===== config.mk =====
export PLATFORM = ihp-sg13g2
export DESIGN_NAME = control_divisor_flat
export DESIGN_NICKNAME = d
export VERILOG_FILES = /design/src/rtl/divisor_pkg.sv /design/src/rtl/control_divisor_if.sv /design/src/rtl/contador_fase.sv /design/src/rtl/control_divisor.sv /design/src/flat_wrapper.sv
export SDC_FILE = /design/constraint.sdc
export NUM_CORES = 1
export LEC_CHECK = 0
export ABC_AREA = 0
export ABC_CLOCK_PERIOD_IN_PS = 3100
export BUFFER_PORTS_ARGS = -buffer_cell sg13g2_buf_2
export CAP_MARGIN = 5
export CELL_PAD_IN_SITES_DETAIL_PLACEMENT = 1
export CELL_PAD_IN_SITES_GLOBAL_PLACEMENT = 1
export CORE_MARGIN = 25
export CORE_UTILIZATION = 40
export CTS_BUF_LIST = sg13g2_buf_4
export DETAILED_ROUTE_END_ITERATION = 16
export GPL_TIMING_DRIVEN = 0
export PLACE_DENSITY_LB_ADDON = 0.25
export REMOVE_ABC_BUFFERS = 1
export SLEW_MARGIN = 10
export SYNTH_ARGS = -nofsm -noshare
export SYNTH_HDL_FRONTEND = slang
export SYNTH_HIERARCHICAL = 1
export SYNTH_SLANG_ARGS = --single-unit
export TNS_END_PERCENT = 100

===== constraint.sdc =====
create_clock -name clk -period 3.1 [get_ports clk]
set_input_delay 0.62 -clock clk [delete_from_list [all_inputs] [get_ports clk]]
set_output_delay 0.62 -clock clk [all_outputs]
set_load 0.05 [all_outputs]

===== src/rtl/divisor_pkg.sv =====
// Shared types and defaults for the control_divisor clock divider.
package divisor_pkg;

    localparam int unsigned NDefault    = 32;
    localparam int unsigned HalfDefault = 750000;

    typedef enum logic [1:0] {
        StIdle,
        StRun,
        StPend
    } state_e;

endpackage


===== src/rtl/control_divisor_if.sv =====
// Run/config handshake and divided-clock outputs of control_divisor.
// CONTROL_DIVISOR_STATUS_EN adds the periodos completed-period count.
interface control_divisor_if
    import divisor_pkg::*;
#(
    parameter int unsigned N = NDefault
) ();

    logic         en;
    logic         cfg_valid;
    logic [N-1:0] cfg_half;
    logic         cfg_ready;
    logic         clock_out;
    logic         tick;
    logic         busy;
`ifdef CONTROL_DIVISOR_STATUS_EN
    logic [15:0]  periodos;
`endif

    modport master (
        output en, cfg_valid, cfg_half,
`ifdef CONTROL_DIVISOR_STATUS_EN
        input  periodos,
`endif
        input  cfg_ready, clock_out, tick, busy
    );

    modport slave (
        input  en, cfg_valid, cfg_half,
`ifdef CONTROL_DIVISOR_STATUS_EN
        output periodos,
`endif
        output cfg_ready, clock_out, tick, busy
    );

endinterface


===== src/rtl/contador_fase.sv =====
// Phase counter for one divided-clock period (0..2H-1) with terminal-count flags.
module contador_fase
    import divisor_pkg::*;
#(
    parameter int unsigned N = NDefault
) (
    input  logic         clk,
    input  logic         rst_n,
    input  logic         run,
    input  logic [N-1:0] half,
    output logic         at_half,
    output logic         at_wrap
);

    // One extra bit so 2H never overflows.
    logic [N:0] cnt_q, cnt_d;
    logic [N:0] half_m1;
    logic [N:0] period_m1;

    assign half_m1   = {1'b0, half} - (N+1)'(1);
    assign period_m1 = {half, 1'b0} - (N+1)'(1);

    assign at_half = (cnt_q == half_m1);
    // >= keeps the count bounded even if H shrank while the count was high.
    assign at_wrap = (cnt_q >= period_m1);

    always_comb begin
        cnt_d = cnt_q + (N+1)'(1);
        if (!run || at_wrap) begin
            cnt_d = '0;
        end
    end

    always_ff @(posedge clk or negedge rst_n) begin
        if (!rst_n) begin
            cnt_q <= '0;
        end else begin
            cnt_q <= cnt_d;
        end
    end

endmodule


===== src/rtl/control_divisor.sv =====
// Programmable square-wave divider: low for H clk cycles, high for H, reconfigured only at wrap.
// CONTROL_DIVISOR_STATUS_EN adds the periodos completed-period counter.
module control_divisor
    import divisor_pkg::*;
#(
    parameter int unsigned N            = NDefault,
    parameter int unsigned HALF_DEFAULT = HalfDefault
) (
    input  logic               clk,
    input  logic               rst_n,
    control_divisor_if.slave   bus
);

    localparam logic [N-1:0] HalfRst = (HALF_DEFAULT == 0) ? N'(1) : N'(HALF_DEFAULT);

    state_e       state_q, state_d;
    logic [N-1:0] half_q, half_d;
    logic [N-1:0] shadow_q, shadow_d;
    logic         busy_q, busy_d;
    logic         clock_out_q, clock_out_d;
    logic         tick_q, tick_d;
    logic [N-1:0] cfg_val;
    logic         xfer;
    logic         run;
    logic         at_half;
    logic         at_wrap;

    assign bus.cfg_ready = (state_q != StPend);
    assign xfer          = bus.cfg_valid && bus.cfg_ready;
    assign cfg_val       = (bus.cfg_half == '0) ? N'(1) : bus.cfg_half;
    assign run           = (state_q != StIdle);

    contador_fase #(
        .N(N)
    ) u_fase (
        .clk    (clk),
        .rst_n  (rst_n),
        .run    (run),
        .half   (half_q),
        .at_half(at_half),
        .at_wrap(at_wrap)
    );

    always_comb begin
        state_d     = state_q;
        half_d      = half_q;
        shadow_d    = shadow_q;
        busy_d      = busy_q;
        clock_out_d = clock_out_q;
        tick_d      = 1'b0;

        unique case (state_q)
            StIdle: begin
                if (xfer) begin
                    half_d = cfg_val;
                end
                if (bus.en) begin
                    state_d = StRun;
                end
            end
            StRun: begin
                // Stopping at wrap: a config offered on that same cycle can land in H directly.
                if (at_wrap && !bus.en) begin
                    state_d = StIdle;
                    if (xfer) begin
                        half_d = cfg_val;
                    end
                end else if (xfer) begin
                    shadow_d = cfg_val;
                    busy_d   = 1'b1;
                    state_d  = StPend;
                end
            end
            StPend: begin
                if (at_wrap) begin
                    half_d  = shadow_q;
                    busy_d  = 1'b0;
                    state_d = bus.en ? StRun : StIdle;
                end
            end
            default: state_d = StIdle;
        endcase

        if (state_q == StIdle) begin
            clock_out_d = 1'b0;
        end else if (at_wrap) begin
            clock_out_d = 1'b0;
        end else if (at_half) begin
            clock_out_d = 1'b1;
            tick_d      = 1'b1;
        end
    end

    always_ff @(posedge clk or negedge rst_n) begin
        if (!rst_n) begin
            state_q     <= StIdle;
            half_q      <= HalfRst;
            shadow_q    <= '0;
            busy_q      <= 1'b0;
            clock_out_q <= 1'b0;
            tick_q      <= 1'b0;
        end else begin
            state_q     <= state_d;
            half_q      <= half_d;
            shadow_q    <= shadow_d;
            busy_q      <= busy_d;
            clock_out_q <= clock_out_d;
            tick_q      <= tick_d;
        end
    end

    assign bus.clock_out = clock_out_q;
    assign bus.tick      = tick_q;
    assign bus.busy      = busy_q;

`ifdef CONTROL_DIVISOR_STATUS_EN
    logic [15:0] periodos_q;

    always_ff @(posedge clk or negedge rst_n) begin
        if (!rst_n) begin
            periodos_q <= '0;
        end else if (run && at_wrap) begin
            periodos_q <= periodos_q + 16'd1;
        end
    end

    assign bus.periodos = periodos_q;
`endif

endmodule


===== src/flat_wrapper.sv =====
// flat-port wrapper written by rule: the top's interface ports become plain ports
module control_divisor_flat import divisor_pkg::*;
#(
    parameter int unsigned N            = NDefault,
    parameter int unsigned HALF_DEFAULT = HalfDefault
)
  (clk, rst_n, bus_en, bus_cfg_valid, bus_cfg_half, bus_cfg_ready, bus_clock_out, bus_tick, bus_busy);
  control_divisor_if #(.N(N)) bus_i ();
  input  logic clk;
  input  logic rst_n;
  input wire logic [$bits(bus_i.en)-1:0] bus_en;
  input wire logic [$bits(bus_i.cfg_valid)-1:0] bus_cfg_valid;
  input wire logic [$bits(bus_i.cfg_half)-1:0] bus_cfg_half;
  output wire logic [$bits(bus_i.cfg_ready)-1:0] bus_cfg_ready;
  output wire logic [$bits(bus_i.clock_out)-1:0] bus_clock_out;
  output wire logic [$bits(bus_i.tick)-1:0] bus_tick;
  output wire logic [$bits(bus_i.busy)-1:0] bus_busy;
  assign bus_i.en = bus_en;
  assign bus_i.cfg_valid = bus_cfg_valid;
  assign bus_i.cfg_half = bus_cfg_half;
  assign bus_cfg_ready = bus_i.cfg_ready;
  assign bus_clock_out = bus_i.clock_out;
  assign bus_tick = bus_i.tick;
  assign bus_busy = bus_i.busy;
  control_divisor #(.N(N), .HALF_DEFAULT(HALF_DEFAULT)) u_core (.clk(clk), .rst_n(rst_n), .bus(bus_i));
endmodule

===== ihp-sg13g2_excerpts/config.mk =====
# From ihp-sg13g2/config.mk (excerpt)
# A value set with ?= is a default, which the design's own settings replace.
export DONT_USE_CELLS += \
sg13g2_lgcp_1 \
sg13g2_sighold \
sg13g2_slgcp_1 \
sg13g2_dfrbp_2
export IO_PLACER_V ?= Metal2
export IO_PLACER_H ?= Metal3
export CORE_MARGIN ?= 17.5
export PLACE_DENSITY ?= 0.65
export MIN_ROUTING_LAYER    ?= Metal2
export MAX_ROUTING_LAYER    ?= Metal5

===== ihp-sg13g2_excerpts/tech.lef =====
# From ihp-sg13g2/lef/sg13g2_tech.lef (excerpt)
LAYER Metal2
  TYPE ROUTING ;
  DIRECTION VERTICAL ;
  PITCH 0.48 ;
  WIDTH 0.20 ;
END Metal2
LAYER Metal3
  TYPE ROUTING ;
  DIRECTION HORIZONTAL ;
  PITCH 0.42 ;
  WIDTH 0.20 ;
END Metal3
LAYER Metal4
  TYPE ROUTING ;
  DIRECTION VERTICAL ;
  PITCH 0.48 ;
  WIDTH 0.20 ;
END Metal4
LAYER Metal5
  TYPE ROUTING ;
  DIRECTION HORIZONTAL ;
  PITCH 0.42 ;
  WIDTH 0.20 ;
END Metal5
# From ihp-sg13g2/lef/sg13g2_stdcell.lef (excerpt)
SITE CoreSite
  CLASS CORE ;
  SIZE 0.48 BY 3.78 ;
END CoreSite

===== ihp-sg13g2_excerpts/setRC.tcl =====
# From ihp-sg13g2/setRC.tcl (excerpt)
# Resistance in kohm and capacitance in pF, per um of wire. Final timing uses extracted values instead.
set_layer_rc -layer Metal2 -resistance 2.53519E-03 -capacitance 1.69121E-04
set_layer_rc -layer Metal3 -resistance 1.54329E-03 -capacitance 1.82832E-04
set_layer_rc -layer Metal4 -resistance 6.31424E-04 -capacitance 1.66454E-04
set_layer_rc -layer Metal5 -resistance 6.84051E-04 -capacitance 8.57431E-05
set_wire_rc -signal -resistance 2.07259E-03 -capacitance 1.73072E-04
set_wire_rc -clock -resistance 2.48603E-03 -capacitance 1.44812E-04

===== ihp-sg13g2_excerpts/cells.lib =====
/* An excerpt, not the whole library; the values are those that the flow read. Cells: for some kinds
   of gate, the type with the most total area after synthesis of run 1. It also covers part of the
   worst setup path after synthesis of run 1. Some of that path's arcs have their delay table, in
   full. Of an arc's conditions, only those that set its delay on the path are kept. Everything else
   is left out. */
/* ihp-sg13g2/lib/sg13g2_stdcell_typ_1p20V_25C.lib */
library (sg13g2_stdcell_typ_1p20V_25C) {
  delay_model : table_lookup;
  capacitive_load_unit (1,pf);
  leakage_power_unit : "1pW";
  time_unit : "1ns";
  voltage_unit : "1V";
  nom_temperature : 25;
  nom_voltage : 1.2;
  operating_conditions (sg13g2_stdcell_typ_1p20V_25C) {
    process : 1;
    temperature : 25;
    voltage : 1.2;
  }
  lu_table_template (TIMING_DELAY_7x7ds1) {
    variable_1 : input_net_transition;
    variable_2 : total_output_net_capacitance;
  }
  cell (sg13g2_and4_1) {
    area : 14.5152;
    pin (X) {
      direction : "output";
      function : "(A*B*C*D)";
      max_capacitance : 0.3;
      timing () {
        related_pin : "D";
        timing_sense : positive_unate;
        timing_type : combinational;
        cell_rise (TIMING_DELAY_7x7ds1) {
          index_1 ("0.0186, 0.0966, 0.174, 0.3294, 0.6408, 1.263, 2.5074");
          index_2 ("0.001, 0.0234, 0.039, 0.0648, 0.108, 0.18, 0.3");
          values ( \
            "0.139669, 0.222515, 0.268042, 0.340424, 0.460277, 0.659686, 0.992166", \
            "0.167619, 0.250848, 0.296248, 0.368772, 0.488779, 0.688332, 1.02136", \
            "0.188147, 0.272422, 0.317811, 0.390374, 0.51056, 0.710065, 1.04319", \
            "0.219707, 0.306693, 0.352879, 0.425586, 0.545731, 0.74549, 1.07782", \
            "0.266848, 0.358678, 0.406037, 0.478739, 0.599117, 0.799065, 1.13135", \
            "0.328531, 0.433812, 0.482444, 0.556144, 0.67682, 0.876498, 1.209", \
            "0.406744, 0.535035, 0.590055, 0.667628, 0.790693, 0.991839, 1.32368" \
          );
        }
      }
    }
    pin (A) {
      direction : "input";
      capacitance : 0.00236977;
      rise_capacitance : 0.0023564;
      fall_capacitance : 0.00238314;
    }
    pin (B) {
      direction : "input";
      capacitance : 0.00249579;
      rise_capacitance : 0.00253026;
      fall_capacitance : 0.00246131;
    }
    pin (C) {
      direction : "input";
      capacitance : 0.00249119;
      rise_capacitance : 0.00253497;
      fall_capacitance : 0.00244741;
    }
    pin (D) {
      direction : "input";
      capacitance : 0.00249915;
      rise_capacitance : 0.00255237;
      fall_capacitance : 0.00244592;
    }
  }
  cell (sg13g2_dfrbpq_1) {
    area : 48.9888;
    cell_leakage_power : 510.516;
    pin (Q) {
      direction : "output";
      function : "IQ";
      max_capacitance : 0.3;
    }
    pin (CLK) {
      direction : "input";
      capacitance : 0.00276968;
      rise_capacitance : 0.00296935;
      fall_capacitance : 0.00253673;
    }
    pin (D) {
      direction : "input";
      capacitance : 0.00141962;
      rise_capacitance : 0.00140953;
      fall_capacitance : 0.00142972;
    }
    pin (RESET_B) {
      direction : "input";
      capacitance : 0.00508666;
      rise_capacitance : 0.00509659;
      fall_capacitance : 0.00507838;
    }
    ff (IQ,IQN) {
      clear : "RESET_B'";
      clocked_on : "CLK";
      next_state : "D";
    }
  }
  cell (sg13g2_mux2_1) {
    area : 18.144;
    cell_leakage_power : 246.339;
    pin (X) {
      direction : "output";
      function : "(!S*A0)+(S*A1)";
      max_capacitance : 0.3;
      timing () {
        related_pin : "S";
        timing_sense : negative_unate;
        timing_type : combinational;
        when : "(A0 * !A1)";
        cell_fall (TIMING_DELAY_7x7ds1) {
          index_1 ("0.0186, 0.0966, 0.174, 0.3294, 0.6408, 1.263, 2.5074");
          index_2 ("0.001, 0.0234, 0.039, 0.0648, 0.108, 0.18, 0.3");
          values ( \
            "0.138607, 0.204684, 0.240811, 0.299048, 0.395457, 0.555442, 0.821987", \
            "0.171992, 0.237997, 0.274246, 0.332492, 0.428918, 0.58914, 0.855724", \
            "0.193266, 0.259153, 0.295551, 0.353757, 0.450214, 0.610351, 0.876965", \
            "0.223782, 0.289763, 0.326061, 0.384371, 0.480781, 0.640974, 0.90745", \
            "0.268417, 0.334422, 0.370815, 0.429111, 0.525507, 0.685743, 0.952196", \
            "0.330238, 0.396961, 0.433315, 0.491585, 0.588106, 0.748273, 1.01484", \
            "0.412935, 0.481315, 0.517845, 0.576458, 0.672935, 0.833431, 1.0999" \
          );
        }
      }
    }
    pin (A0) {
      direction : "input";
      capacitance : 0.00278055;
      rise_capacitance : 0.00282301;
      fall_capacitance : 0.00273808;
    }
    pin (A1) {
      direction : "input";
      capacitance : 0.00288461;
      rise_capacitance : 0.0029269;
      fall_capacitance : 0.00284232;
    }
    pin (S) {
      direction : "input";
      capacitance : 0.00505031;
      rise_capacitance : 0.00509659;
      fall_capacitance : 0.00500403;
    }
  }
  cell (sg13g2_nor4_2) {
    area : 21.7728;
    pin (Y) {
      direction : "output";
      function : "!(A+B+C+D)";
      max_capacitance : 0.6;
      timing () {
        related_pin : "D";
        timing_sense : negative_unate;
        timing_type : combinational;
        cell_rise (TIMING_DELAY_7x7ds1) {
          index_1 ("0.0186, 0.0966, 0.174, 0.3294, 0.6408, 1.263, 2.5074");
          index_2 ("0.001, 0.0468, 0.078, 0.1296, 0.216, 0.36, 0.6");
          values ( \
            "0.0622659, 0.339914, 0.524625, 0.829638, 1.33947, 2.18925, 3.60652", \
            "0.0865372, 0.365531, 0.550956, 0.856861, 1.36738, 2.21835, 3.6346", \
            "0.10441, 0.392836, 0.578081, 0.88404, 1.39485, 2.24543, 3.66182", \
            "0.129409, 0.45039, 0.636735, 0.941819, 1.453, 2.30386, 3.72115", \
            "0.166101, 0.55329, 0.753328, 1.06395, 1.57442, 2.42375, 3.84058", \
            "0.220015, 0.705173, 0.942359, 1.28658, 1.81679, 2.66525, 4.07752", \
            "0.301002, 0.919793, 1.21571, 1.63282, 2.23821, 3.14494, 4.57077" \
          );
        }
      }
    }
    pin (A) {
      direction : "input";
      capacitance : 0.00575888;
      rise_capacitance : 0.00569235;
      fall_capacitance : 0.0058254;
    }
    pin (B) {
      direction : "input";
      capacitance : 0.00571716;
      rise_capacitance : 0.00569981;
      fall_capacitance : 0.0057345;
    }
    pin (C) {
      direction : "input";
      capacitance : 0.00567206;
      rise_capacitance : 0.00570015;
      fall_capacitance : 0.00564397;
    }
    pin (D) {
      direction : "input";
      capacitance : 0.00553397;
      rise_capacitance : 0.00571868;
      fall_capacitance : 0.00534926;
    }
  }
  cell (sg13g2_o21ai_1) {
    area : 9.072;
    cell_leakage_power : 126.64;
    pin (Y) {
      direction : "output";
      function : "!((A1+A2)*B1)";
      max_capacitance : 0.3;
    }
    pin (A1) {
      direction : "input";
      capacitance : 0.00337155;
      rise_capacitance : 0.00346418;
      fall_capacitance : 0.00327892;
    }
    pin (A2) {
      direction : "input";
      capacitance : 0.0033406;
      rise_capacitance : 0.00352754;
      fall_capacitance : 0.00315366;
    }
    pin (B1) {
      direction : "input";
      capacitance : 0.00320963;
      rise_capacitance : 0.00329962;
      fall_capacitance : 0.00311964;
    }
  }
  cell (sg13g2_xnor2_1) {
    area : 14.5152;
    cell_leakage_power : 194.767;
    pin (Y) {
      direction : "output";
      function : "!(A^B)";
      max_capacitance : 0.3;
    }
    pin (A) {
      direction : "input";
      capacitance : 0.00562179;
      rise_capacitance : 0.00565498;
      fall_capacitance : 0.0055886;
    }
    pin (B) {
      direction : "input";
      capacitance : 0.00508831;
      rise_capacitance : 0.00510961;
      fall_capacitance : 0.00506701;
    }
  }
}

# Word-level counts from Yosys, hierarchy flattened
# Index checks and enable logic that the tools add are counted.
dict set report totals {
  reg_bits 102
  out_inout_bits 4
  word_cells 59
  input_bits 36
}
dict set report op_classes {
  order_cmp 1
  n_bitwise 1
  mux 22
  eq_ne 10
  addsub 3
  reduce_logical 15
}
# cell n
set op_table {}
lappend op_table {{$mux W32} 4}
lappend op_table {{$pmux W32 S3} 1}
lappend op_table {{$add A33 B1 Y33 const B} 1}
lappend op_table {{$eq A33 B33 Y1} 1}
lappend op_table {{$ge A33 B33 Y1} 1}
lappend op_table {{$mux W33} 1}
lappend op_table {{$sub A32 B1 Y33 const B} 1}
lappend op_table {{$sub A33 B1 Y33 const B} 1}
lappend op_table {{$logic_not A32 Y1} 1}
lappend op_table {{$mux W1} 10}
lappend op_table {{$reduce_and A3 Y1} 3}
lappend op_table {{$mux W2} 4}
lappend op_table {{$ne A2 B1 Y1 const B} 3}
lappend op_table {{$ne A2 B2 Y1 const B} 3}
lappend op_table {{$pmux W2 S3} 1}
lappend op_table {{$reduce_bool A3 Y1} 2}
lappend op_table {{$reduce_and A4 Y1} 1}
lappend op_table {{$reduce_bool A2 Y1} 2}
lappend op_table {{$ne A3 B1 Y1 const B} 1}
lappend op_table {{$eq A2 B1 Y1 const B} 1}
lappend op_table {{$eq A2 B2 Y1 const B} 1}
lappend op_table {{$logic_and A1 B1 Y1} 2}
lappend op_table {{$logic_not A1 Y1} 2}
lappend op_table {{$logic_not A2 Y1} 1}
lappend op_table {{other kinds (3)} 3}

# Longest topological paths before layout
# Gate-level depths: netlist of run 1.
dict set report logic_depth {
  word_depth 5
  mapped_depth 21
}

# Modules after synthesis
# Netlist of run 1, hierarchy kept.
# mod area_each_um2 cells_per_inst seq_area_each_um2 instances
set modules_own_cells {}
lappend modules_own_cells {contador_fase 8411.1 703 1616.6 1}
lappend modules_own_cells {control_divisor 5689.8 284 3380.2 1}

# Least setup slack after synthesis of run 1
# OpenSTA, ideal clock, no wires.
dict set report synth_timing {
  path_type {register -> register}
  startpoint {register u_core.half_q[12]}
  endpoint {register u_core.shadow_q[12]}
  t_required_ns 2.978
  path_stages_with_launch 18
  path_slack_ns 0.264
  arrival_time_ns 2.714
  setup_ns 0.122
  synth_period_minus_slack_ns 2.836
  n_path_buf 4
  cell_sequence {dfrbpq_1 > inv_1 > buf_4 > nor4_2 > nand3_1 > buf_1 > nor4_1 > mux2_1 > o21ai_1 > and4_1 > o21ai_1 > a221oi_1 > buf_4 > inv_1 > nor2b_1 > nor4_2 > buf_8 > mux2_1}
}
dict set report synth_via {
  elab_chain_cells 5
}
# element line
set synth_lines {}
lappend synth_lines {{start: declaration} control_divisor.sv:17} ;# logic [N-1:0] half_q, half_d;
lappend synth_lines {{start signal: assignment} control_divisor.sv:97} ;# half_q <= HalfRst;
lappend synth_lines {{start signal: assignment} control_divisor.sv:104} ;# half_q <= half_d;
lappend synth_lines {{$sub A33 B1 Y33} contador_fase.sv:21} ;# assign period_m1 = {half, 1'b0} - (N+1)'(1);
lappend synth_lines {{$ge A33 B33 Y1} contador_fase.sv:25} ;# assign at_wrap = (cnt_q >= period_m1);
lappend synth_lines {{named net u_core.at_wrap} control_divisor.sv:26} ;# logic at_wrap;
lappend synth_lines {{$logic_and A1 B1 Y1} control_divisor.sv:63} ;# if (at_wrap && !bus.en) begin
lappend synth_lines {{$not A1 Y1 (no source line)} --}
lappend synth_lines {{$reduce_and A3 Y1 (no source line)} --}
lappend synth_lines {{end signal: assignment} control_divisor.sv:105} ;# shadow_q <= shadow_d;
lappend synth_lines {{end: declaration} control_divisor.sv:18} ;# logic [N-1:0] shadow_q, shadow_d;
# The timed path passes the listed nets, and every way through them passes these cells.
# A chain may end at the register's enable or synchronous reset.

# Final worst setup path of run 1
dict set report layout_timing {
  startpoint {register u_core.half_q[12]}
  endpoint {register u_core.half_q[25]}
}
dict set report layout_via {
  elab_chain_cells 5
}
# element line
set layout_lines {}
lappend layout_lines {{$sub A33 B1 Y33 (*)} contador_fase.sv:21}
lappend layout_lines {{$ge A33 B33 Y1 (*)} contador_fase.sv:25}
lappend layout_lines {{named net u_core.at_wrap} control_divisor.sv:26}
lappend layout_lines {{$logic_and A1 B1 Y1} control_divisor.sv:63}
lappend layout_lines {{$ne A2 B1 Y1 (no source line)} --}
lappend layout_lines {{$reduce_and A3 Y1 (no source line) (*)} --}
# The timed path passes the listed nets; every way through them passes the cells marked *.

# Use of the excerpt's cells after synthesis of run 1
# cell_type n area_um2
set synth_cells_by_type {}
lappend synth_cells_by_type {dfrbpq_1 102 4996.9}
lappend synth_cells_by_type {mux2_1 50 907.2}
lappend synth_cells_by_type {o21ai_1 90 816.5}
lappend synth_cells_by_type {xnor2_1 49 711.2}
lappend synth_cells_by_type {nor4_2 7 152.4}
lappend synth_cells_by_type {and4_1 9 130.6}
lappend synth_cells_by_type {{types not in the excerpt (29)} 680 6386.2}
lappend synth_cells_by_type {{all cells} 987 14101.0}

# Worst setup path after synthesis of run 1, arc by arc
# OpenSTA, ideal clock, no wires.
dict set report synth_path_start {
  path_type {register -> register}
  launch_clk_at_ns 0.0000
}
# cell_type arc edges in_slew_ns load_pF cell_delay_ns t_out_ns
set synth_arcs {}
lappend synth_arcs {dfrbpq_1 {CLK -> Q} {rise -> rise} 0.0000 0.0058 0.1614 0.1614}
lappend synth_arcs {inv_1 {A -> Y} {rise -> fall} 0.0358 0.0036 0.0308 0.1923}
lappend synth_arcs {buf_4 {A -> X} {fall -> fall} 0.0209 0.0347 0.0869 0.2792}
lappend synth_arcs {nor4_2 {A -> Y} {fall -> rise} 0.0409 0.0168 0.2131 0.4923}
lappend synth_arcs {nand3_1 {A -> Y} {rise -> fall} 0.2018 0.0022 0.0992 0.5915}
lappend synth_arcs {buf_1 {A -> X} {fall -> fall} 0.0747 0.0207 0.1257 0.7172}
lappend synth_arcs {nor4_1 {C -> Y} {fall -> rise} 0.0724 0.0199 0.3400 1.0572}
lappend synth_arcs {mux2_1 {S -> X} {rise -> fall} 0.3858 0.0090 0.2555 1.3126}
lappend synth_arcs {o21ai_1 {A2 -> Y} {fall -> rise} 0.0530 0.0026 0.0826 1.3952}
lappend synth_arcs {and4_1 {D -> X} {rise -> rise} 0.0698 0.0035 0.1672 1.5624}
lappend synth_arcs {o21ai_1 {A1 -> Y} {rise -> fall} 0.0410 0.0054 0.0730 1.6353}
lappend synth_arcs {a221oi_1 {C1 -> Y} {fall -> rise} 0.0532 0.0064 0.1142 1.7496}
lappend synth_arcs {buf_4 {A -> X} {rise -> rise} 0.1498 0.0259 0.1540 1.9035}
lappend synth_arcs {inv_1 {A -> Y} {rise -> fall} 0.0481 0.0232 0.0888 1.9923}
lappend synth_arcs {nor2b_1 {B_N -> Y} {fall -> fall} 0.0796 0.0082 0.1028 2.0951}
lappend synth_arcs {nor4_2 {D -> Y} {fall -> rise} 0.0406 0.0364 0.2842 2.3793}
lappend synth_arcs {buf_8 {A -> X} {rise -> rise} 0.3593 0.0510 0.1804 2.5597}
lappend synth_arcs {mux2_1 {S -> X} {rise -> fall} 0.0522 0.0014 0.1542 2.7140}
dict set report synth_capture {
  arrival_time_ns 2.7140
  t_required_ns 2.9784
  path_slack_ns 0.2644
}

==> results.py, run 1 <==
metrics = {
    "status": {
        "run_status": "finished, violations left",
        "failed_checks": "fanout limit",
    },
    "synthesis": {
        "synth.cells.most_frequent": "sg13g2_dfrbpq_1 (102), sg13g2_o21ai_1 (90), sg13g2_nand2_1 (74)",
        "synthDominantCellAreaShare_pct": 35.4,
        "yosysUniqueCellTypes": 35,
        "synth_most_common_cell": "sg13g2_dfrbpq_1",
        "yosysSeqAreaShare_pct": 35.4,
        "yosys_warnings": 5,
        "synthDominantAreaCellType": "sg13g2_dfrbpq_1",
        "ys_ff_latch": 102,
        "postSynthAreaPerCell_um2": 14.3,
        "netlist_instances": 987,
        "synthFlopType": "sg13g2_dfrbpq_1",
        "synth_top_cells_by_area": "sg13g2_dfrbpq_1 (35%), sg13g2_mux2_1 (6.4%), sg13g2_o21ai_1 (5.8%), sg13g2_xnor2_1 (5.0%), sg13g2_a21oi_1 (4.2%)",
        "syn_area_um2": 14100,
    },
    "finish": {
        "final_core_density_pct": 43.8,
        "share_of_cells_above_drive_strength_1_pct": 11.5,
        "insertedDiodeCount": 0,
        "areaGrowthSynthToFinish_pct": 7.77,
        "num-fill-cells": 2543,
        "fin_cells": 1098,
        "post-route-cell-area_um2": 15200,
        "final_net_count": 1126,
    },
    "critical_path": {
        "end_kind": "register",
        "critical_path.cell_chain": "inv_2 -> buf_4 -> nor4_2 -> buf_1 -> buf_1 -> nand3b_1 -> buf_4 -> o21ai_1 -> o21ai_1 -> or4_1 -> a221oi_1 -> o21ai_1 -> a221oi_1 -> buf_2 -> inv_4 -> mux2_1 -> a22oi_1 -> buf_4 -> buf_8 -> buf_4 -> nand2_1 -> o21ai_1",
        "crit_family": "buffers and inverters",
        "cp.buffers_inverters": 10,
        "cp_slowest_stage_delay_ns": 0.20,
        "critical_path_required_time_ns": 3.28,
        "cp-start-kind": "register",
        "timing.critical_path.arrival_ns": 3.15,
        "setup.worst_path.class": "register to register",
        "largest_fanout_on_the_critical_path": 8,
        "critical_path.slowest_cell": "sg13g2_dfrbpq_1",
    },
    "timing": {
        "drv_fanout": 1,
        "hold_violations": 0,
        "relSlewSlack_pct": 80.0,
        "max_clock_freq_mhz": 337,
        "final_critical_path_setup_slack_ns": 0.129,
        "period_share_pct": 95.8,
        "fin_skew_ns": 0.0213,
        "worstMarginPinSlew_ns": 0.501,
        "setup_viols_final": 0,
        "post-route-min-period_ns": 2.97,
        "slew_violations": 0,
    },
    "floorplanning": {
        "i_o_pin_count": 40,
        "row_count": 49,
        "placeableCoreArea_um2": 34700,
        "initial_utilization_pct": 40.7,
        "die_y_um": 238,
        "die-area_um2": 56500,
        "nWellTaps": 0,
        "chipWidth_um": 238,
    },
    "route": {
        "route.vias.total": 7433,
        "remaining_drc_errors": 0,
        "detail_route.wirelength_um": 34500,
        "drt.antenna.violating_nets": 0,
        "detailedRoute.firstIterationViolations": 395,
        "route.detailed.vias_per_inst": 6.77,
        "dr.pass1.iters": 5,
        "routedWlPerCell_um": 31.4,
    },
    "placed_design": {
        "placement.setup.worst_slack_ns": -1.41,
        "dp_hpwl_um": 26900,
        "gpl.final_weighted_congestion": 0.496,
        "placement.cell_area_um2": 14200,
        "io_buffers": 39,
        "place.detailed.instances": 1024,
    },
    "global_route": {
        "grt_pass1_vias": 7718,
        "maximum_number_of_pins_on_one_net_before_global_route_repair": 17,
        "grt_pass1_wl_um": 52900,
        "overflow": 0,
        "number_of_antenna_violations_at_the_first_check_in_global_routing": 0,
        "gr-usage-all-layers_pct": 7.88,
    },
    "clocking": {
        "cts-root-to-sink-buffers": 2,
        "clk_pin_slew_ns": 0.05,
        "clock-root-buffer": "sg13g2_buf_4",
        "clkSinkCount": 102,
        "tritoncts_clock_tree": "done",
        "level_count_of_the_clock_h_tree": 4,
        "worst_skew_late_latency_ns": 0.31,
        "holdBufCountCts": 0,
        "numCtsBuffers": 17,
    },
    "pwr": {
        "vdd_drop_max_uv": 7620,
        "power_leakage_nw": 1170,
        "pwr_density_cell_nw_per_um2": 336,
        "report.power.total_w": 0.00510,
    },
    "flow_run": {
        "maxCapViolations": 0,
    },
    "min_path": {
        "holdCritPathClass": "register to register",
    },
}
[routing by layer]
layer	vias to the layer above	global-route usage [%]	routed length [µm]
Metal1	3718	-	-
Metal2	3560	18.8	17700
Metal4	4	0.128	981
Metal3	151	13.2	15900
Metal5	-	0	13
[final cells by class]
cell class	instances	area [µm²]	area share, %
Timing Repair Buffer	189	1700	11.2
Clock buffer	17	247	1.62
Inverter	49	283	1.86
Sequential cell	102	5000	32.9
Multi-Input combinational cell	731	7910	52.1
Clock inverter	10	54.4	0.358
[report_power, final]
| group | switching [W] | internal, W | total (W) |
|---|---|---|---|
| Combinational | 0.00113 | 0.000837 | 0.00196 |
| Clock | 0.000329 | 0.000211 | 0.000542 |
| Sequential | 0.000243 | 0.00236 | 0.00260 |
| Total | 0.00170 | 0.00341 | 0.00510 |
[kinds of logic (layout without fill, tap and decap cells)]
logic type                after synthesis  count (layout)  synth area share, %
AOI/OAI and AO/OA                     191             191                 13.2
buffers and inverters                 154             265                 8.98
and+or+nand+nor                       407             407                 27.4
muxes                                  51              51                 6.58
DFF                                   102             102                 35.4
xor gates and xnor gates               82              82                 8.44
[cell usage in the layout, fill, tap and decap left out, types with 33 or more instances in the layout]
cell             instances
sg13g2_inv_1            54
sg13g2_buf_1           111
sg13g2_buf_2            54
sg13g2_xor2_1           33
sg13g2_o21ai_1          90
sg13g2_mux2_1           50
sg13g2_nand2_1          73
sg13g2_nor3_1           34
sg13g2_nor2_1           51
sg13g2_and2_1           37
sg13g2_a21oi_1          65
sg13g2_dfrbpq_1         99
sg13g2_nor4_1           46
sg13g2_xnor2_1          49
sg13g2_buf_4            35
[per-stage QoR]
step	TNS [ns]	hold WS [ns]
after CTS	0	0.292
after global routing	-0.336	0.309
after floorplan	-105.88	0.262
final	0	0.286
after detailed placement	-81.30	0.279
after global placement	-343.24	0.271
[worst paths after layout]
| path | from | end | slack [ns] | cells past startpoint |
|---|---|---|---|---|
| hold reg to reg | u_core/half_q[17] | u_core/half_q[17] | 0.29 | 2 |
| min in group asynchronous | rst_n | u_core/u_fase/cnt_q[28] | 0.74 | 2 |
| max in group asynchronous | rst_n | u_core/shadow_q[19] | 1.42 | 5 |
| hold / removal | u_core/half_q[17] | u_core/half_q[17] | 0.29 | 2 |
| setup reg to reg | u_core/half_q[12] | u_core/half_q[25] | 0.13 | 22 |
| setup / recovery | u_core/half_q[12] | u_core/half_q[25] | 0.13 | 22 |
[flip-flops by register name (all words and copies together), names as in the netlist]
name / count
u_core/u_fase/cnt_q: 33
u_core/half_q: 32
u_core/shadow_q: 32
u_core/state_q: 2
u_core/bus.busy: 1
u_core/bus.clock_out: 1
u_core/bus.tick: 1
[what timing repair did]
action / in CTS / in global routing
setup buffers: 23 / 26
pin swaps: 15 / 23
setup endpoints to repair: 102 / 66
resized for setup: 43 / 34
[tightest hold or removal path: stages, from the launching register on]
cell and delay, ns:
sg13g2_dfrbpq_1 0.18, sg13g2_nand2_1 0.04, sg13g2_o21ai_1 0.04
(Power assumes the default switching activity.)
==> inputs of run 2 (changes only) <==
Settings changed: SYNTH_HIERARCHICAL 1 to not set, TNS_END_PERCENT 100 to not set.
==> run 2 against run 1 <==
Against the previous run:
- the run ends with fanout limit, setup timing unresolved
- combinational power is 18% higher
- synthesized area grew 6.1%
- non-clock buffer count increased by 55
- clock power increased by 3%
- sequential cell count did not move
- global-route usage is 0.88 points higher
- die area rose by 4.8%
- maximum frequency is 5.4% lower
- synthesized cell count rose by 8.0%
- core utilization rose by 2.4 points
- total power rose by 6.5%
==> results.py, run 2 <==
metrics = {
    "finish": {
        "largest_reg_flops": 33,
        "areaGrowthSynthToFinish_pct": 12.6,
        "biggestRegsByFlops": "u_core.u_fase.cnt_q (33), u_core.half_q (32), u_core.shadow_q (32)",
        "insertedDiodeCount": 0,
        "final_cell_mix": "sg13g2_buf_1 (137), sg13g2_dfrbpq_1 (97), sg13g2_nor2_1 (79)",
        "largest-register": "u_core.u_fase.cnt_q",
        "post-route-cell-area_um2": 16900,
        "final_common_cell": "sg13g2_buf_1",
        "share_of_cells_above_drive_strength_1_pct": 14.0,
        "final_core_density_pct": 46.2,
        "final_net_count": 1239,
    },
    "critical_path": {
        "end_kind": "register",
        "critical_path_required_time_ns": 3.26,
        "timing.critical_path.arrival_ns": 3.30,
        "largest_fanout_on_the_critical_path": 8,
        "cp-start-kind": "register",
        "setup.worst_path.class": "register to register",
    },
    "timing": {
        "post-route-min-period_ns": 3.14,
        "hold_violations": 0,
        "fin_skew_ns": 0.0153,
        "rsz0062_at_grt": "yes",
        "max_clock_freq_mhz": 318,
        "final_critical_path_setup_slack_ns": -0.0407,
        "relSlewSlack_pct": 82.9,
        "period_share_pct": 101,
        "worstMarginPinSlew_ns": 0.428,
        "setup_viols_final": 8,
        "slew_violations": 0,
        "drv_fanout": 1,
    },
    "synthesis": {
        "yosysUniqueCellTypes": 34,
        "synth_most_common_cell": "sg13g2_dfrbpq_1",
        "yosysSeqAreaShare_pct": 33.4,
        "yosys_warnings": 1,
        "synth_top_cells_by_area": "sg13g2_dfrbpq_1 (33%), sg13g2_xnor2_1 (6.0%), sg13g2_mux2_1 (4.9%), sg13g2_a221oi_1 (4.7%), sg13g2_a21oi_1 (4.4%)",
        "synthDominantAreaCellType": "sg13g2_dfrbpq_1",
        "postSynthAreaPerCell_um2": 14.0,
        "syn_area_um2": 15000,
        "synthDominantCellAreaShare_pct": 33.4,
        "ys_ff_latch": 102,
        "synthFlopType": "sg13g2_dfrbpq_1",
        "netlist_instances": 1066,
        "synth.cells.most_frequent": "sg13g2_dfrbpq_1 (102), sg13g2_buf_1 (89), sg13g2_nor2_1 (83)",
    },
    "status": {
        "run_status": "finished, violations left",
        "failed_checks": "fanout limit, setup timing",
    },
    "floorplanning": {
        "die_y_um": 243,
        "chipWidth_um": 243,
        "nWellTaps": 0,
        "placeableCoreArea_um2": 36500,
        "row_count": 50,
        "initial_utilization_pct": 41.0,
        "i_o_pin_count": 40,
        "die-area_um2": 59200,
    },
    "min_path": {
        "holdCritPathClass": "register to register",
    },
    "global_route": {
        "overflow": 0,
        "grt_pass1_vias": 8624,
        "number_of_antenna_violations_at_the_first_check_in_global_routing": 0,
        "maximum_number_of_pins_on_one_net_before_global_route_repair": 17,
        "grt_pass1_wl_um": 60100,
        "gr-usage-all-layers_pct": 8.76,
    },
    "clocking": {
        "tritoncts_clock_tree": "done",
        "cts-root-to-sink-buffers": 2,
        "holdBufCountCts": 0,
        "numCtsBuffers": 17,
        "clk_pin_slew_ns": 0.06,
        "level_count_of_the_clock_h_tree": 4,
        "clkSinkCount": 102,
        "worst_skew_late_latency_ns": 0.32,
        "clock-root-buffer": "sg13g2_buf_4",
    },
    "route": {
        "route.metal3.wl_um": 18100,
        "route.vias.total": 8406,
        "dr.pass1.iters": 5,
        "drt.antenna.violating_nets": 0,
        "remaining_drc_errors": 0,
        "route.detailed.vias_per_inst": 6.94,
        "metal2Wirelength_um": 21000,
        "metal4RoutedLength_um": 1030,
        "detailedRoute.firstIterationViolations": 577,
        "routedWlPerCell_um": 33.2,
        "detail_route.wirelength_um": 40200,
    },
    "placed_design": {
        "dp_hpwl_um": 30000,
        "placement.cell_area_um2": 15100,
        "io_buffers": 39,
        "gpl.final_weighted_congestion": 0.491,
    },
    "pwr": {
        "pwr_density_cell_nw_per_um2": 323,
        "vdd_drop_max_uv": 3860,
        "power_leakage_nw": 1190,
    },
    "flow_run": {
        "maxCapViolations": 0,
    },
}
==> run 2: layout make-up <==
type / instances / area, µm²
inverter: 63 / 343
timing repair buffer: 244 / 2610
multi-input combinational: 775 / 8590
fill: 2632 / 19600
clock buffer: 17 / 247
clock inverter: 10 / 54.4
sequential: 102 / 5010
==> run 2: metrics by stage <==
step                setup TNS [ns]  std cells  power, W  hold WS, ns  setup WS, ns
finish                      -0.139       1211   0.00544        0.292       -0.0407
global route                 -5.71       1211   0.00573        0.307        -0.203
CTS                         -0.138       1174   0.00515        0.295       -0.0204
detailed placement         -144.33       1111   0.00447        0.278         -1.64
global placement           -191.79        979   0.00426        0.273         -2.47
floorplan                   -44.21        940   0.00374        0.261        -0.700
==> run 2: final timing paths <==
kind	from	endpoint	slack, ns	cells after the start
hold reg to reg	u_core.shadow_q[4]	u_core.half_q[4]	0.29	1
min in group asynchronous	rst_n	u_core.u_fase.cnt_q[15]	0.76	2
setup reg to reg	u_core.half_q[3]	u_core.half_q[23]	-0.04	18
setup / recovery	u_core.half_q[3]	u_core.half_q[23]	-0.04	18
max in group asynchronous	rst_n	u_core.shadow_q[20]	1.42	5
hold / removal	u_core.shadow_q[4]	u_core.half_q[4]	0.29	1
==> run 2: kinds of logic after synthesis <==
group / Yosys count / share of synthesized area [%]
xor+xnor: 84 / 8.15
mux: 40 / 4.85
buf+inv: 189 / 10.4
compound gates: 203 / 14.7
flops: 102 / 33.4
simple gates: 448 / 28.5
==> run 2: critical path, cell delays in order (launching register included) <==
cell,delay (ns)
sg13g2_dfrbpq_2,0.21
sg13g2_buf_8,0.08
sg13g2_or4_1,0.27
sg13g2_buf_1,0.15
sg13g2_or4_2,0.33
sg13g2_nor4_2,0.14
sg13g2_xor2_1,0.18
sg13g2_nor4_2,0.18
sg13g2_nand4_1,0.16
sg13g2_or4_1,0.25
sg13g2_a21oi_2,0.08
sg13g2_a221oi_1,0.09
sg13g2_buf_2,0.12
sg13g2_buf_8,0.10
sg13g2_buf_16,0.08
sg13g2_or3_2,0.22
sg13g2_buf_8,0.12
sg13g2_buf_16,0.08
sg13g2_a221oi_1,0.15
==> run 2: power by group <==
| part | switching, W | internal, W |
|---|---|---|
| sequential | 0.000249 | 0.00232 |
| clock | 0.000345 | 0.000211 |
| combinational | 0.00128 | 0.00103 |
==> run 2: timing repair <==
item,CTS,global route
resized for setup,92,65
setup buffers,44,42
gates cloned,0,0
pin swaps,17,36
endpoints found under the setup margin,102,101
==> run 2: layer usage <==
metal   share of wire (%)  GRT usage, %
Metal2                 52          21.2
Metal4                2.6         0.155
Metal3                 45          14.4
Metal5              0.015             0
==> inputs of run 3 (changes only) <==
Settings changed: ABC_CLOCK_PERIOD_IN_PS 3100 to not set, REMOVE_ABC_BUFFERS 1 to not set.
Clock period 3.1 ns to 3 ns, I/O delays scaled along.
==> run 3 against run 2 <==
Against the previous run:
- cell area grew 3.7%
- first-iteration DRC count grew 14%
- critical endpoint is now u_core.bus.clock_out
- highest routed layer unchanged
- combinational power grew 9.1%
- sequential cell count is the same
- total power grew 3.7%
- the run ends with fanout limit unresolved
- clock-buffer cell count is the same
- largest power group unchanged
==> results.py, run 3 (same netlist as run 2, synthesis figures left out) <==
metrics = {
    "floorplanning": {
        "i_o_pin_count": 40,
        "die-area_um2": 59200,
        "nWellTaps": 0,
        "row_count": 50,
        "initial_utilization_pct": 41.0,
        "chipWidth_um": 243,
        "placeableCoreArea_um2": 36500,
        "die_y_um": 243,
    },
    "critical_path": {
        "critical_path_required_time_ns": 3.18,
        "cp.buffers_inverters": 18,
        "setup.worst_path.class": "register to register",
        "critical_path.slowest_cell": "sg13g2_dfrbpq_2",
        "crit_path_frequent_cell": "sg13g2_buf_1",
        "cp-start-kind": "register",
        "cp_slowest_stage_delay_ns": 0.22,
        "crit_family": "buffers and inverters",
        "largest_fanout_on_the_critical_path": 8,
        "end_kind": "register",
        "timing.critical_path.arrival_ns": 3.07,
    },
    "status": {
        "failed_checks": "fanout limit",
        "run_status": "finished, violations left",
    },
    "synthesis": {
        "synthesis.nets": 1102,
    },
    "pwr": {
        "report.power.total_w": 0.00564,
        "pwr_density_cell_nw_per_um2": 323,
        "vdd_drop_max_uv": 3850,
        "power_leakage_nw": 1150,
    },
    "finish": {
        "final_net_count": 1304,
        "biggestRegsByFlops": "u_core.u_fase.cnt_q (33), u_core.half_q (32), u_core.shadow_q (32)",
        "final_core_density_pct": 47.9,
        "largest-register": "u_core.u_fase.cnt_q",
        "fin_cells": 1276,
        "insertedDiodeCount": 0,
        "num-fill-cells": 2631,
        "largest_reg_flops": 33,
        "areaGrowthSynthToFinish_pct": 16.8,
        "final_cell_mix": "sg13g2_buf_1 (192), sg13g2_dfrbpq_1 (99), sg13g2_nor2_1 (80)",
        "final_common_cell": "sg13g2_buf_1",
        "share_of_cells_above_drive_strength_1_pct": 14.3,
    },
    "clocking": {
        "cts-root-to-sink-buffers": 2,
        "worst_skew_late_latency_ns": 0.31,
        "tritoncts_clock_tree": "done",
        "clkSinkCount": 102,
        "clk_pin_slew_ns": 0.06,
        "clock-root-buffer": "sg13g2_buf_4",
        "numCtsBuffers": 17,
        "level_count_of_the_clock_h_tree": 4,
    },
    "placed_design": {
        "dp_hpwl_um": 31700,
        "gpl.final_weighted_congestion": 0.493,
        "io_buffers": 39,
        "place.detailed.instances": 1196,
    },
    "global_route": {
        "grt_pass1_wl_um": 60500,
        "gr-usage-all-layers_pct": 8.90,
        "grt_pass1_vias": 8668,
        "number_of_antenna_violations_at_the_first_check_in_global_routing": 0,
        "maximum_number_of_pins_on_one_net_before_global_route_repair": 17,
        "overflow": 0,
    },
    "timing": {
        "final.setup.tns_ns": 0,
        "hold_violations": 0,
        "period_share_pct": 96.3,
        "max_clock_freq_mhz": 346,
        "rsz0062_at_grt": "yes",
        "fin_skew_ns": 0.0106,
        "relSlewSlack_pct": 83.2,
        "slew_violations": 0,
        "worstMarginPinSlew_ns": 0.420,
        "post-route-min-period_ns": 2.89,
        "drv_fanout": 1,
        "setup_viols_final": 0,
    },
    "min_path": {
        "holdCritPathClass": "register to register",
    },
    "route": {
        "detailedRoute.firstIterationViolations": 660,
        "dr.pass1.iters": 5,
        "drt.antenna.violating_nets": 0,
        "remaining_drc_errors": 0,
        "detail_route.wirelength_um": 40600,
        "routedWlPerCell_um": 31.8,
        "route.detailed.vias_per_inst": 6.66,
        "route.vias.total": 8494,
    },
    "flow_run": {
        "maxCapViolations": 0,
    },
}
[run 3: changes by cell type in the layout (fill, tap and decap cells not counted), moves of 3 or more]
cell            delta
sg13g2_a21oi_1     -3
sg13g2_a21oi_2     +3
sg13g2_buf_1      +55
sg13g2_buf_4       +8
sg13g2_buf_8       +4
sg13g2_nor4_1      -5
sg13g2_nor4_2      +5
[run 3: final timing paths]
kind	slack [ns]	to	depth (start not counted)	startpoint
setup / recovery	0.11	u_core.bus.clock_out	27	u_core.half_q[2]
max in group asynchronous	1.45	u_core.shadow_q[20]	5	rst_n
hold reg to reg	0.30	u_core.half_q[14]	1	u_core.shadow_q[14]
setup reg to reg	0.11	u_core.bus.clock_out	27	u_core.half_q[2]
min in group asynchronous	0.76	u_core.u_fase.cnt_q[28]	2	rst_n
hold / removal	0.30	u_core.half_q[14]	1	u_core.shadow_q[14]
[run 3: what timing repair did]
action / CTS / global route
hold endpoints to repair: 0 / 0
setup endpoints to repair: 102 / 98
pin swaps: 21 / 25
resized for setup: 48 / 81
hold buffers: 0 / 0
setup buffers: 16 / 47
[run 3: per-layer routing]
layer | wire length [µm] | track usage (%)
Metal2 | 20900 | 21.5
Metal3 | 18200 | 14.5
Metal4 | 1420 | 0.281
Metal5 | 58 | 0
[run 3: area by class of cell]
class | count | area, µm² | share of cell area, %
buffer | 119 | 1280 | 7.32
clock buffer | 17 | 247 | 1.41
clock inverter | 10 | 54.4 | 0.312
inverter | 63 | 343 | 1.96
multi-input combinational | 775 | 8660 | 49.6
sequential | 102 | 5000 | 28.6
timing repair buffer | 190 | 1890 | 10.8
[run 3: power by group]
| group | switching (W) | internal [W] |
|---|---|---|
| combinational | 0.00145 | 0.00107 |
| sequential | 0.000154 | 0.00240 |
| clock | 0.000348 | 0.000218 |
| total | 0.00195 | 0.00369 |
[run 3: stage by stage]
| stage | setup slack, ns | cell area (µm²) | hold slack, ns |
|---|---|---|---|
| 3_5_place_dp | -0.744 | 16000 | 0.282 |
| 4_1_cts | 0.00608 | 16600 | 0.297 |
| 3_3_place_gp | -0.106 | 15300 | 0.277 |
| 5_1_grt | -0.0934 | 17500 | 0.305 |
| 6_report | 0.112 | 17500 | 0.296 |
| 2_1_floorplan | 0.555 | 15000 | 0.261 |
